**src/rtl/mem_arbiter_pkg.sv**
```systemverilog
// mem_arbiter_pkg: shared state, owner and width constants for the memory arbiter.
package mem_arbiter_pkg;

    localparam int ADDR_W_DEF = 28;
    localparam int DATA_W_DEF = 128;

    typedef enum logic [1:0] {
        S_IDLE  = 2'd0,
        S_CMD   = 2'd1,
        S_WDATA = 2'd2,
        S_RWAIT = 2'd3
    } state_e;

    localparam logic OWN_IC = 1'b0;
    localparam logic OWN_DC = 1'b1;

endpackage

```
**src/rtl/mem_arb_pick.sv**
```systemverilog
// mem_arb_pick: combinational icache/dcache arbitration; grant_o carries the owner code.
// Round-robin when MEM_ARB_RR_EN is defined, otherwise fixed dcache priority.
module mem_arb_pick
    import mem_arbiter_pkg::*;
(
    input  logic ic_valid_i,
    input  logic dc_valid_i,
    input  logic last_i,
    output logic grant_o
);

`ifdef MEM_ARB_RR_EN
    always_comb grant_o = (ic_valid_i && dc_valid_i) ? !last_i : (dc_valid_i ? OWN_DC : OWN_IC);
`else
    logic unused_last;
    assign unused_last = last_i;
    always_comb grant_o = dc_valid_i ? OWN_DC : OWN_IC;
    // ic_valid_i only matters when dc is idle, which the caller's valid qualification covers
    logic unused_ic;
    assign unused_ic = ic_valid_i;
`endif

endmodule

```
**src/rtl/mem_arbiter.sv**
```systemverilog
// mem_arbiter: single-outstanding arbiter between icache refills and dcache reads/writes.
// Grant policy selected by MEM_ARB_RR_EN (round-robin) vs. default fixed dcache priority.
module mem_arbiter
    import mem_arbiter_pkg::*;
#(
    parameter int ADDR_W = ADDR_W_DEF,
    parameter int DATA_W = DATA_W_DEF
) (
    input  logic                clk,
    input  logic                reset,
    input  logic                ic_req_valid,
    output logic                ic_req_ready,
    input  logic [ADDR_W-1:0]   ic_req_addr,
    output logic                ic_resp_valid,
    output logic [DATA_W-1:0]   ic_resp_data,
    input  logic                dc_req_valid,
    output logic                dc_req_ready,
    input  logic                dc_req_rw,
    input  logic [ADDR_W-1:0]   dc_req_addr,
    input  logic [DATA_W-1:0]   dc_req_data,
    input  logic [DATA_W/8-1:0] dc_req_mask,
    output logic                dc_resp_valid,
    output logic [DATA_W-1:0]   dc_resp_data,
    output logic                dc_wr_done,
    output logic                mem_req_valid,
    input  logic                mem_req_ready,
    output logic                mem_req_rw,
    output logic [ADDR_W-1:0]   mem_req_addr,
    output logic                mem_data_valid,
    input  logic                mem_data_ready,
    output logic [DATA_W-1:0]   mem_data_bits,
    output logic [DATA_W/8-1:0] mem_data_mask,
    input  logic                mem_resp_valid,
    input  logic [DATA_W-1:0]   mem_resp_data
);

    localparam int MASK_W = DATA_W / 8;

    state_e              state_q, state_d;
    logic                own_q, own_d;
    logic                rw_q, rw_d;
    logic                last_q, last_d;
    logic [ADDR_W-1:0]   addr_q, addr_d;
    logic [DATA_W-1:0]   data_q, data_d;
    logic [MASK_W-1:0]   mask_q, mask_d;
    logic                grant, idle, ic_gnt, dc_gnt, rd_hit;

    mem_arb_pick u_pick (
        .ic_valid_i (ic_req_valid),
        .dc_valid_i (dc_req_valid),
        .last_i     (last_q),
        .grant_o    (grant)
    );

    assign idle   = state_q == S_IDLE;
    assign ic_gnt = idle && ic_req_valid && grant == OWN_IC;
    assign dc_gnt = idle && dc_req_valid && grant == OWN_DC;
    assign rd_hit = state_q == S_RWAIT && mem_resp_valid;

    always_comb begin
        state_d = state_q;
        own_d   = own_q;
        rw_d    = rw_q;
        last_d  = last_q;
        addr_d  = addr_q;
        data_d  = data_q;
        mask_d  = mask_q;
        case (state_q)
            S_IDLE: if (ic_gnt || dc_gnt) begin
                state_d = S_CMD;
                own_d   = dc_gnt ? OWN_DC : OWN_IC;
                last_d  = dc_gnt ? OWN_DC : OWN_IC;
                // icache refills are always reads with an empty mask
                rw_d    = dc_gnt && dc_req_rw;
                addr_d  = dc_gnt ? dc_req_addr : ic_req_addr;
                data_d  = dc_gnt ? dc_req_data : '0;
                mask_d  = dc_gnt ? dc_req_mask : '0;
            end
            S_CMD:   if (mem_req_ready) state_d = rw_q ? S_WDATA : S_RWAIT;
            S_WDATA: if (mem_data_ready) state_d = S_IDLE;
            S_RWAIT: if (mem_resp_valid) state_d = S_IDLE;
            default: state_d = S_IDLE;
        endcase
    end

    always_ff @(posedge clk) begin
        if (reset) begin
            state_q <= S_IDLE;
            own_q   <= OWN_IC;
            rw_q    <= 1'b0;
            last_q  <= OWN_IC;
            addr_q  <= '0;
            data_q  <= '0;
            mask_q  <= '0;
        end else begin
            state_q <= state_d;
            own_q   <= own_d;
            rw_q    <= rw_d;
            last_q  <= last_d;
            addr_q  <= addr_d;
            data_q  <= data_d;
            mask_q  <= mask_d;
        end
    end

    assign ic_req_ready   = ic_gnt;
    assign dc_req_ready   = dc_gnt;
    assign mem_req_valid  = state_q == S_CMD;
    assign mem_req_rw     = rw_q;
    assign mem_req_addr   = addr_q;
    assign mem_data_valid = state_q == S_WDATA;
    assign mem_data_bits  = data_q;
    assign mem_data_mask  = mask_q;
    assign dc_wr_done     = mem_data_valid && mem_data_ready;
    assign ic_resp_valid  = rd_hit && own_q == OWN_IC;
    assign dc_resp_valid  = rd_hit && own_q == OWN_DC;
    assign ic_resp_data   = ic_resp_valid ? mem_resp_data : '0;
    assign dc_resp_data   = dc_resp_valid ? mem_resp_data : '0;

endmodule

```
**config.mk**
```make
export PLATFORM = asap7
export DESIGN_NAME = mem_arbiter
export DESIGN_NICKNAME = d
export VERILOG_FILES = /design/src/rtl/mem_arbiter_pkg.sv /design/src/rtl/mem_arb_pick.sv /design/src/rtl/mem_arbiter.sv
export SDC_FILE = /design/constraint.sdc
export NUM_CORES = 1
export LEC_CHECK = 0
export BUFFER_PORTS_ARGS = -buffer_cell BUFx2_ASAP7_75t_R
export CORE_AREA = 1 1 25.4 25.6
export CORNER = TC
export DETAILED_ROUTE_END_ITERATION = 6
export DIE_AREA = 0 0 26.4 26.6
export HOLD_SLACK_MARGIN = 10.0
export PLACE_DENSITY = 0.63
export RECOVER_POWER = 25
export REMOVE_ABC_BUFFERS = 1
export SYNTH_ARGS = -nofsm -noshare
export SYNTH_HDL_FRONTEND = slang
export SYNTH_HIERARCHICAL = 1
export SYNTH_MINIMUM_KEEP_SIZE = 0
export SYNTH_SLANG_ARGS = --single-unit
```
**constraint.sdc**
```tcl
# times in ps, capacitances in fF
create_clock -name clk -period 210 [get_ports clk]
set_input_delay 21 -clock clk [delete_from_list [all_inputs] [get_ports clk]]
set_output_delay 21 -clock clk [all_outputs]
set_load 1 [all_outputs]
```
# ---- Word-level counts from Yosys, hierarchy flattened
# Cells that the tools add are included.
# W data, S select, Z words.
dict set report op_classes {
  n_eq_ne 7
  mux 13
  bitwise_logic 2
  n_reduce_logical 13
}
# cell count
set ops {}
lappend ops {{$mux W128} 3}
lappend ops {{$mux W28} 1}
lappend ops {{$mux W16} 1}
lappend ops {{$logic_and A1 B1 Y1} 9}
lappend ops {{$mux W2} 4}
lappend ops {{$pmux W2 S4} 1}
lappend ops {{$ne A2 B1 Y1 const B} 3}
lappend ops {{$eq A2 B2 Y1 const B} 2}
lappend ops {{$reduce_and A4 Y1} 1}
lappend ops {{$mux W1} 3}
lappend ops {{$eq A2 B1 Y1 const B} 1}
lappend ops {{$logic_not A2 Y1} 1}
lappend ops {{$ne A2 B2 Y1 const B} 1}
lappend ops {{$not A1 Y1} 2}
lappend ops {{$reduce_and A2 Y1} 1}
lappend ops {{$logic_or A1 B1 Y1} 1}
dict set report totals {
  ff_bits 176
  inputBits 336
  output_inout_bits 436
  wordCells 41
}

# ---- Depth between registers and ports, before layout
# Gate-level depths: netlist of the first run.
dict set report logic_depth {
  ltp_word 6
  mapped_depth 7
  depth_no_buf 4
}

# ---- Modules after synthesis
# Netlist of the first run, hierarchy kept.
# module n_inst cells_each area_each_um2 seq_area_each_um2
set modules_own_cells {}
lappend modules_own_cells {mem_arbiter 1 1292 162.684 51.322}
lappend modules_own_cells {mem_arb_pick 1 1 0.073 0.000}

# ---- Worst setup path after synthesis of the first run
# OpenSTA, ideal clock, no wires.
dict set report synth_timing {
  path_kind {register to output}
  from {register state_q[0]}
  to {output dc_resp_data[100]}
  arrival_ps 212.0
  t_required_ps 189.0
  path_slack_ps -23.0
  stages_incl_launch_ff 7
  path_buffers 3
  cell_sequence {DFFHQNx1 > BUFx6f > OR3x1 > NOR2x1 > BUFx6f > BUFx6f > AND2x4}
}
dict set report synth_between {
  elab_chain_len 4
}
# element line
set synth_lines {}
lappend synth_lines {{start: declaration} mem_arbiter.sv:39} ;# state_e state_q, state_d;
lappend synth_lines {{start signal: assignment} mem_arbiter.sv:96} ;# state_q <= state_d;
lappend synth_lines {{$eq A2 B2 Y1} mem_arbiter.sv:58} ;# assign rd_hit = state_q == S_RWAIT && mem_resp_valid;
lappend synth_lines {{$logic_and A1 B1 Y1} mem_arbiter.sv:58}
lappend synth_lines {{$logic_and A1 B1 Y1} mem_arbiter.sv:116} ;# assign dc_resp_valid = rd_hit && own_q == OWN_DC;
lappend synth_lines {{$mux W128} mem_arbiter.sv:118} ;# assign dc_resp_data = dc_resp_valid ? mem_resp_data : '0;
lappend synth_lines {{end: declaration} mem_arbiter.sv:23} ;# output logic [DATA_W-1:0] dc_resp_data,
# No other way between the ends.

# ---- Final worst setup path of the first run
dict set report layout_timing {
  from {register state_q[1]}
  to {output dc_resp_data[92]}
}
# Same word-level chain as after synthesis.

==> impl_results.md, run 1 <==
* Worst setup margin at -123 ps
* Area Growth Syn to Fin at 77.3%
* Die Height at 26.6 µm
* Max clock buf depth at 2
* FFs w/ async S/R, synth at 0
* Sw Pwr at 0.000911 W
* Largest net degree at the start of global routing at 76
* Row cnt at 90
* Combinational power share at 0.275
* Synth Instances at 1293
* Status: finished, violations left
* Global route overflow at 0
* Int Pwr at 0.00222 W
* HPWL Detailed at 5520 µm
* Share of layout cells above drive strength 1 at 0.675
* Yosys cell types at 22
* Post-synthesis sequential area ratio at 0.315
* Fmax at 3000 MHz
* Core Box Area at 592 µm²
* Fin crit period at 333 ps
* Setup Skew at 10.8 ps
* Final hold violations at 0
* Number of buffers created by CTS at 17
* Core Util, Final at 0.488
* Filler cells at 2304
* Setup WS pre-CTS at -33.7 ps
* Synthesized area at 163 µm²
* Critical path class: reg -> out
* Worst-case vdd ir drop at 5.78 mV
* HP Class: in -> reg
* Overall power at 0.00313 W
* Inserted Diodes at 0
* Crit path arrival time at 312 ps
* Drt pass-1 iters at 4
* Setup crit end kind: primary output
* Vias at 18400
* Initial core utilization at 0.275
* Power per Cell Area at 10800 nW/µm²
* Primary FF master, synth: DFFHQNx1
* Syn avg cell area at 0.126 µm²
* Drt via density at 6.36
* Fin crit share at 1.59
* All-Layer GR Usage at 0.116
* CTS tree: built
* Post-synth top area share at 0.315
* Clock slew at reported path FFs at 14 ps
* Die area at 702 µm²
* Synth area leader: DFFHQNx1
* DRC Markers at 0
* Die width at 26.4 µm
* Most area-consuming cells after synthesis: DFFHQNx1 (32%), AND2x4 (17%), AOI21x1 (10%)
* MaxCap Viol Count at 0
* Total wire length at 7780 µm
* Synth Warn # at 33
* Slew headroom at 0.398
* Initial detailed-routing violation count at 360
* NumNets Final at 3039
* CTS Sinks at 176
* Detail Route Antenna Nets at 0
* Startpoint Class: flop
* Clock latency on the worst-skew pair at 86 ps
* #FFs+latches synth at 176
* Clock Power Share at 0.367
* WL per Instance at 2.69 µm
* CP required at 189 ps
* Sw frac at 0.291
* P_leak at 348 nW
* Failing checks: setup timing
* Setup violators final at 439
* Sequential Power Share at 0.358
* Clock Tree Root: BUFx8
* Io pins at 772
* RSZ-0062 raised after global routing: true
* Crit Path Max Fanout at 14
* Slew Limit Fails at 0
* Global-route wire length before repair at 9930 µm
* Worst slew pin tran at 193 ps
* H-Tree Depth at 4
* Hold slack at 12.2 ps
* Gpl congestion at 0.681
* Buffers added on ports at 771
* Vias in the first global route at 16600
==> final timing paths <==
kind	startpoint	end	slack (ps)	cells after the start
worst min register to register	mem_req_addr[22]$_SDFFE_PP0P_	mem_req_addr[22]$_SDFFE_PP0P_	62	1
worst max-delay path	state_q[1]$_SDFFE_PP0P_	dc_resp_data[92]	-123	6
worst max register to register	state_q[1]$_SDFFE_PP0P_	mem_req_addr[11]$_SDFFE_PP0P_	-69	9
worst min-delay path	dc_req_data[125]	mem_data_bits[125]$_SDFFE_PP0P_	12	6
==> state kept, by name, indices dropped and copies added, names as in the netlist <==
register	flops
state_q	2
mem_data_mask	16
mem_req_addr	28
last_q	1
mem_req_rw	1
mem_data_bits	128
==> worst max-delay path: stages, from the launching register on <==
cell and delay [ps]:
DFFHQNx1 54, OR3x1 42, NOR2x1 17, BUFx10 30
BUFx6f 31, AND2x4 21, BUFx2 18
==> layout by cell type (no fill, tap or decap) <==
cell type	synthesis	routed
BUFx8	0	1
NOR2x1	3	2
BUFx24	0	3
AO21x1	145	145
OA211x2	29	29
DFFHQNx1	176	176
NAND2x1	174	174
AO22x1	1	1
NAND2x2	1	1
AND2x4	185	202
AND2x2	77	60
OR4x1	1	1
CKINVDCx6p67	0	2
AND3x1	2	1
AOI21x1	145	145
AOI221x1	28	28
BUFx16f	0	18
BUFx12f	19	18
INVx6	0	1
OR3x1	1	1
INVx5	0	4
BUFx4	0	1
NOR2x2	0	1
BUFx3	14	50
CKINVDCx5p33	0	2
AO21x2	1	1
BUFx4f	12	1
AND3x2	0	1
BUFx10	0	4
INVx1	208	208
BUFx2	56	1301
OA21x2	4	4
BUFx6f	11	128
==> timing repair <==
action	in CTS	in global routing
gates resized for setup	46	197
setup endpoints to repair	408	434
setup buffers	2	7
endpoints found under the hold margin	175	155
pin swaps	11	38
cloned	0	13
hold buffers	452	168
==> logic make-up after synthesis <==
logic type / share of synthesized area
AOI/OAI and AO/OA: 0.242
buffers and inverters: 0.138
DFF: 0.315
and+or+nand+nor: 0.305
==> stage by stage <==
stage	TNS (ps)	std cells	instance area, µm²
global route	-41455	2895	289
floorplan	-166110	1181	149
CTS	-27816	2707	266
detailed placement	-8762	2222	222
global placement	-7987	2222	222
finish	-37333	2895	289
==> layout make-up <==
class | instances | area, µm² | share of cell area
sequential | 176 | 51.3 | 0.178
timing repair buffer | 1503 | 124 | 0.431
inverter | 208 | 9.10 | 0.0315
multi-input combinational | 797 | 90.1 | 0.312
clock inverter | 9 | 1.87 | 0.00647
clock buffer | 22 | 6.43 | 0.0223
tap | 180 | 5.25 | 0.0182
==> power groups by stage <==
stage               Combinational (W)  Sequential, W  Clock (W)
finish                       0.000861        0.00112    0.00115
global route                 0.000893        0.00112    0.00119
CTS                          0.000774        0.00112    0.00116
detailed placement           0.000626        0.00115          0
global placement             0.000624        0.00115          0
floorplan                    0.000280        0.00114          0
==> per-layer routing <==
layer	global-route usage	vias up	wire length (µm)
M7	0.00319	-	25
M6	0	6	0
M5	0.0928	6	957
M4	0.0673	475	980
M3	0.221	1672	3590
M2	0.193	9421	2230
M1	-	6833	-
==> cell usage after synthesis (2+ instances only) <==
cell	n
AND2x2	77
AND2x4	185
AND3x1	2
AO21x1	145
AOI21x1	145
AOI221x1	28
BUFx12f	19
BUFx2	56
BUFx3	14
BUFx4f	12
BUFx6f	11
DFFHQNx1	176
INVx1	208
NAND2x1	174
NOR2x1	3
OA211x2	29
OA21x2	4
No activity file was read; power rests on OpenSTA's default activity.
==> run 2: changes to the inputs <==
==> constraint.sdc (replaced) <==
# times in ps, capacitances in fF
create_clock -name clk -period 290 [get_ports clk]
set_input_delay 29 -clock clk [delete_from_list [all_inputs] [get_ports clk]]
set_output_delay 29 -clock clk [all_outputs]
set_load 1 [all_outputs]
==> impl_results.md, run 2 (synthesis gave the netlist of run 1 again) <==
* Status: finished, violations left
* Failing checks: setup timing
* All-Layer GR Usage at 0.115
* Die Height at 26.6 µm
* Worst path max stage delay at 58 ps
* H-Tree Depth at 4
* Setup crit end kind: primary output
* Vias at 17600
* NumNets Final at 2993
* CP top delay family: simple AND/OR/NAND/NOR gates
* Vias in the first global route at 16500
* Worst-case vdd ir drop at 4.46 mV
* Clock latency on the worst-skew pair at 86 ps
* MaxCap Viol Count at 0
* Slew headroom at 0.559
* HPWL Detailed at 5430 µm
* RSZ-0062 raised after global routing: true
* Filler cells at 2435
* CTS Sinks at 176
* Die width at 26.4 µm
* Initial detailed-routing violation count at 332
* M2 Use GR at 0.187
* Setup violators final at 356
* Worst Path Buf+Inv at 3
* HP Class: in -> reg
* Crit-path most repeated cell: BUFx6f
* Number of buffers created by CTS at 17
* Setup WS pre-CTS at 23.7 ps
* Fin crit period at 345 ps
* Global-route wire length before repair at 9790 µm
* M3 Resource Use GR at 0.217
* Critical path class: reg -> out
* Largest net degree at the start of global routing at 67
* Core Box Area at 592 µm²
* CTS tree: built
* Drt pass-1 iters at 4
* Worst setup margin at -54.9 ps
* CP max-delay cell: DFFHQNx1
* Final hold violations at 0
* Max clock buf depth at 2
* Most frequent cells in the layout: BUFx2 (1316), INVx1 (208), AND2x4 (188)
* Worst slew pin tran at 141 ps
* Area Growth Syn to Fin at 71.6%
* CP cell instances: OR3x1, NOR2x1, BUFx6f, BUFx6f, AND2x2, BUFx2
* Share of layout cells above drive strength 1 at 0.670
* Startpoint Class: flop
* Drt via density at 6.17
* CP required at 261 ps
* Detail Route Antenna Nets at 0
* P_leak at 336 nW
* Fmax at 2900 MHz
* Clock slew at reported path FFs at 14 ps
* Inserted Diodes at 0
* Io pins at 772
* Initial core utilization at 0.275
* Setup Skew at 12.9 ps
* Die area at 702 µm²
* Largest register FFs at 128
* Crit path arrival time at 316 ps
* Overall power at 0.00225 W
* Total wire length at 7330 µm
* Clock Tree Root: BUFx8
* Row cnt at 90
* Commonest non-fill, non-tap cell in the layout: BUFx2
* Global route overflow at 0
* Gpl congestion at 0.669
* Buffers added on ports at 771
* Crit Path Max Fanout at 14
* WL per Instance at 2.57 µm
* Busiest grt layer: M3
* Slew Limit Fails at 0
* Power per Cell Area at 8060 nW/µm²
* DRC Markers at 0
* Fin crit share at 1.19
* M4 Usage GRT at 0.0724
* Flop-to-flop setup slack at -37 ps
==> run 2: cell count changes in the layout (fill, tap and decap cells not counted), sizes merged <==
cell,previous run,this run
BUF,1525,1480
AND2,262,263
CKINVDC,4,2
==> run 2: metal layers <==
layer / up-vias / wire length, µm
M2: 8898 / 2030
M5: 8 / 944
M4: 426 / 994
M1: 6742 / -
M3: 1512 / 3350
M7: - / 10
M6: 6 / 0
==> run 2: final cells by class <==
class                      instances  area [µm²]  share of cell area
clock buffer                      24        7.04              0.0252
timing repair buffer            1456         116               0.415
sequential                       176        51.3               0.184
clock inverter                     7        1.09             0.00392
multi-input combinational        798        89.6               0.321
inverter                         208        9.10              0.0326
tap                              180        5.25              0.0188
==> run 2: final timing paths <==
path,start,cells past startpoint,to
setup / recovery,state_q[0]$_SDFFE_PP0P_,6,ic_resp_data[97]
hold / removal,mem_data_ready,5,state_q[0]$_SDFFE_PP0P_
setup reg to reg,state_q[0]$_SDFFE_PP0P_,8,mem_req_addr[11]$_SDFFE_PP0P_
hold reg to reg,mem_req_addr[25]$_SDFFE_PP0P_,1,mem_req_addr[25]$_SDFFE_PP0P_
==> run 2: per-stage QoR <==
stage	setup TNS (ps)	cell area, µm²	std cells	hold slack (ps)	utilization
floorplan	-133415	149	1181	23.7	-
global placement	0	218	2184	57.0	0.368
detailed placement	0	218	2184	57.6	0.368
CTS	-9289	263	2669	-29.5	0.445
global route	-17609	279	2849	10.8	0.472
finish	-13301	279	2849	14.9	0.472
==> run 2: worst reg2reg max path, delay by kind of cell, from the launching register on <==
kind,cells,stage delay (ps)
AO/OA/AOI/OAI,1,29
AND/OR/NAND/NOR,2,90
buffers and inverters,5,139
flip-flops,1,58
==> run 2: repair_timing <==
item / CTS / global route
endpoints found under the hold margin: 174 / 67
setup buffers: 5 / 12
gates cloned: 2 / 2
hold buffers: 447 / 174
pin swaps: 15 / 25
endpoints found under the setup margin: 260 / 379
resized for setup: 102 / 66
==> run 2: power breakdown <==
part / leakage, nW / internal [W] / total [W] / switching, W
combinational: 285 / 0.000298 / 0.000579 / 0.000281
clock: 11.9 / 0.000529 / 0.000861 / 0.000332
sequential: 39.1 / 0.000784 / 0.000810 / 0.0000265
==> run 3: changes to the inputs <==
--- a/config.mk
+++ b/config.mk
@@ -5,13 +5,14 @@
 export SDC_FILE = /design/constraint.sdc
 export NUM_CORES = 1
 export LEC_CHECK = 0
+export ABC_AREA = 1
 export BUFFER_PORTS_ARGS = -buffer_cell BUFx2_ASAP7_75t_R
-export CORE_AREA = 1 1 25.4 25.6
+export CORE_AREA = 1 1 25.8 26
 export CORNER = TC
 export DETAILED_ROUTE_END_ITERATION = 6
-export DIE_AREA = 0 0 26.4 26.6
+export DIE_AREA = 0 0 26.8 27
 export HOLD_SLACK_MARGIN = 10.0
-export PLACE_DENSITY = 0.63
+export PLACE_DENSITY = 0.58
 export RECOVER_POWER = 25
 export REMOVE_ABC_BUFFERS = 1
 export SYNTH_ARGS = -nofsm -noshare
==> impl_results.md, run 3 <==
* Vias in the first global route at 15300
* Drt via density at 6.05
* Worst slew pin tran at 154 ps
* Setup WS pre-CTS at 20.9 ps
* DRC Markers at 0
* Critical Path Start: state_q[0]$_SDFFE_PP0P_
* Startpoint Class: flop
* All-Layer GR Usage at 0.102
* #FFs+latches synth at 176
* Max clock buf depth at 2
* CTS Sinks at 176
* Layout Cells excl Fill at 2750
* Global route overflow at 0
* Clock Tree Root: BUFx8
* Critical path class: reg -> out
* Worst Setup EP: dc_resp_data[123]
* M3 WL post-DR at 3000 µm
* Primary FF master, synth: DFFHQNx1
* Synth area leader: DFFHQNx1
* Area Growth Syn to Fin at 87.3%
* CTS tree: built
* Synthesized area at 142 µm²
* RSZ-0062 raised after global routing: true
* Setup violators final at 384
* Most area-consuming cells after synthesis: DFFHQNx1 (36%), AND2x2 (16%), AOI22x1 (15%)
* Gpl congestion at 0.626
* HPWL Detailed at 4880 µm
* Clock slew at reported path FFs at 16 ps
* WL M2 at 2090 µm
* Post-synth top cells: AND2x2 (258), INVx1 (182), DFFHQNx1 (176), NOR2x1 (151), AOI22x1 (145)
* Commonest non-fill, non-tap cell in the layout: BUFx2
* Vias at 16600
* Slew Limit Fails at 0
* Crit Reg-Reg Startpoint: state_q[0]$_SDFFE_PP0P_
* Post-synthesis sequential area ratio at 0.360
* Initial detailed-routing violation count at 193
* NumNets Final at 2890
* P_leak at 306 nW
* FFs w/ async S/R, synth at 0
* Reg2reg end: mem_req_addr[25]$_SDFFE_PP0P_
* HP Class: in -> reg
* Setup Skew at 9.94 ps
* Die Height at 27 µm
* M4 WL at 848 µm
* Drt pass-1 iters at 6
* MaxCap Viol Count at 0
* Post-synth top area share at 0.360
* Synth Warn # at 33
* Fin crit period at 336 ps
* Flop-to-flop setup slack at -25 ps
* Initial core utilization at 0.232
* Syn avg cell area at 0.122 µm²
* Row cnt at 92
* Slew headroom at 0.518
* Fmax at 2970 MHz
* Die width at 26.8 µm
* WL per Instance at 2.47 µm
* Detail Route Antenna Nets at 0
* Number of buffers created by CTS at 17
* Fin crit share at 1.16
* Share of layout cells above drive strength 1 at 0.684
* Cell Count Post-Placement at 2074
* Clock latency on the worst-skew pair at 86 ps
* Global-route wire length before repair at 9040 µm
* Total wire length at 6780 µm
* Largest register FFs at 128
* Final hold violations at 0
* Synth Instances at 1172
* Largest net degree at the start of global routing at 55
* Total Neg Setup Slack at -11074 ps
* Worst-case vdd ir drop at 4.97 mV
* Yosys cell types at 21
* Setup crit end kind: primary output
* Crit Path Max Fanout at 12
* H-Tree Depth at 4
* Io pins at 772
* Inserted Diodes at 0
* Reg2Reg Depth at 10
* Hold slack at 14.2 ps
* Power per Cell Area at 11600 nW/µm²
* Failing checks: setup timing
* Status: finished, violations left
* Die area at 724 µm²
* CP required at 261 ps
* Buffers added on ports at 771
* Most numerous cell in the Yosys netlist: AND2x2
* Core Box Area at 614 µm²
* Most frequent cells in the layout: BUFx2 (1300), AND2x2 (208), INVx1 (182)
* Crit path arrival time at 307 ps
* Worst setup margin at -46.4 ps
## run 3: critical path: stages, from the launching register on
cell	delay, ps
DFFHQNx1	57
NOR2x1	28
AND3x4	37
BUFx12f	22
BUFx12f	22
AND2x2	24
BUFx2	19
## run 3: cell families after synthesis
family / share of synthesized area
simple gates: 0.299
buf+inv: 0.125
compound gates: 0.216
flops: 0.360
## run 3: final cells by class
cell class	count	area, µm²
clock buffer	20	6.02
timing repair buffer	1461	117
clock inverter	11	2.52
inverter	183	8.02
sequential	176	51.3
multi-input combinational	715	76.5
tap	184	5.37
fill	2596	347
## run 3: layer usage
layer / track usage / part of all wire
M2: 0.183 / 0.31
M3: 0.182 / 0.44
M4: 0.0604 / 0.13
M5: 0.0830 / 0.12
M6: 0 / 0
M7: 0 / 0
## run 3: how the worst min path moves through the flow
| stage | startpoint | endpoint | slack (ps) | depth (start not counted) |
|---|---|---|---|---|
| floorplan | reset | mem_req_addr[0]$_SDFFE_PP0P_ | 24 | 1 |
| global placement | dc_req_data[102] | mem_data_bits[102]$_SDFFE_PP0P_ | 54 | 3 |
| detailed placement | dc_req_data[18] | mem_data_bits[18]$_SDFFE_PP0P_ | 55 | 3 |
| CTS | dc_req_data[98] | mem_data_bits[98]$_SDFFE_PP0P_ | -6 | 5 |
| global route | dc_req_data[58] | mem_data_bits[58]$_SDFFE_PP0P_ | 12 | 6 |
| finish | dc_req_data[76] | mem_data_bits[76]$_SDFFE_PP0P_ | 14 | 6 |
## run 3: power breakdown
group / switching (W) / total (W) / internal, W
sequential: 0.0000294 / 0.000923 / 0.000893
clock: 0.000352 / 0.000823 / 0.000471
combinational: 0.000752 / 0.00134 / 0.000590
## run 3: timing repair
action                     CTS  global route
setup buffers                4            15
hold buffers               424           186
cloned                       8             9
setup endpoints to repair  261           438
pin swaps                    4            13
resized for setup           87           166
hold endpoints to repair   175           162
## run 3: per-stage QoR
step / util / instance area, µm² / total power (W)
after floorplan: - / 133 / 0.00154
after CTS: 0.398 / 244 / 0.00298
final: 0.434 / 267 / 0.00309
after detailed placement: 0.325 / 200 / 0.00203
after global placement: 0.325 / 200 / 0.00202
after global routing: 0.434 / 267 / 0.00318
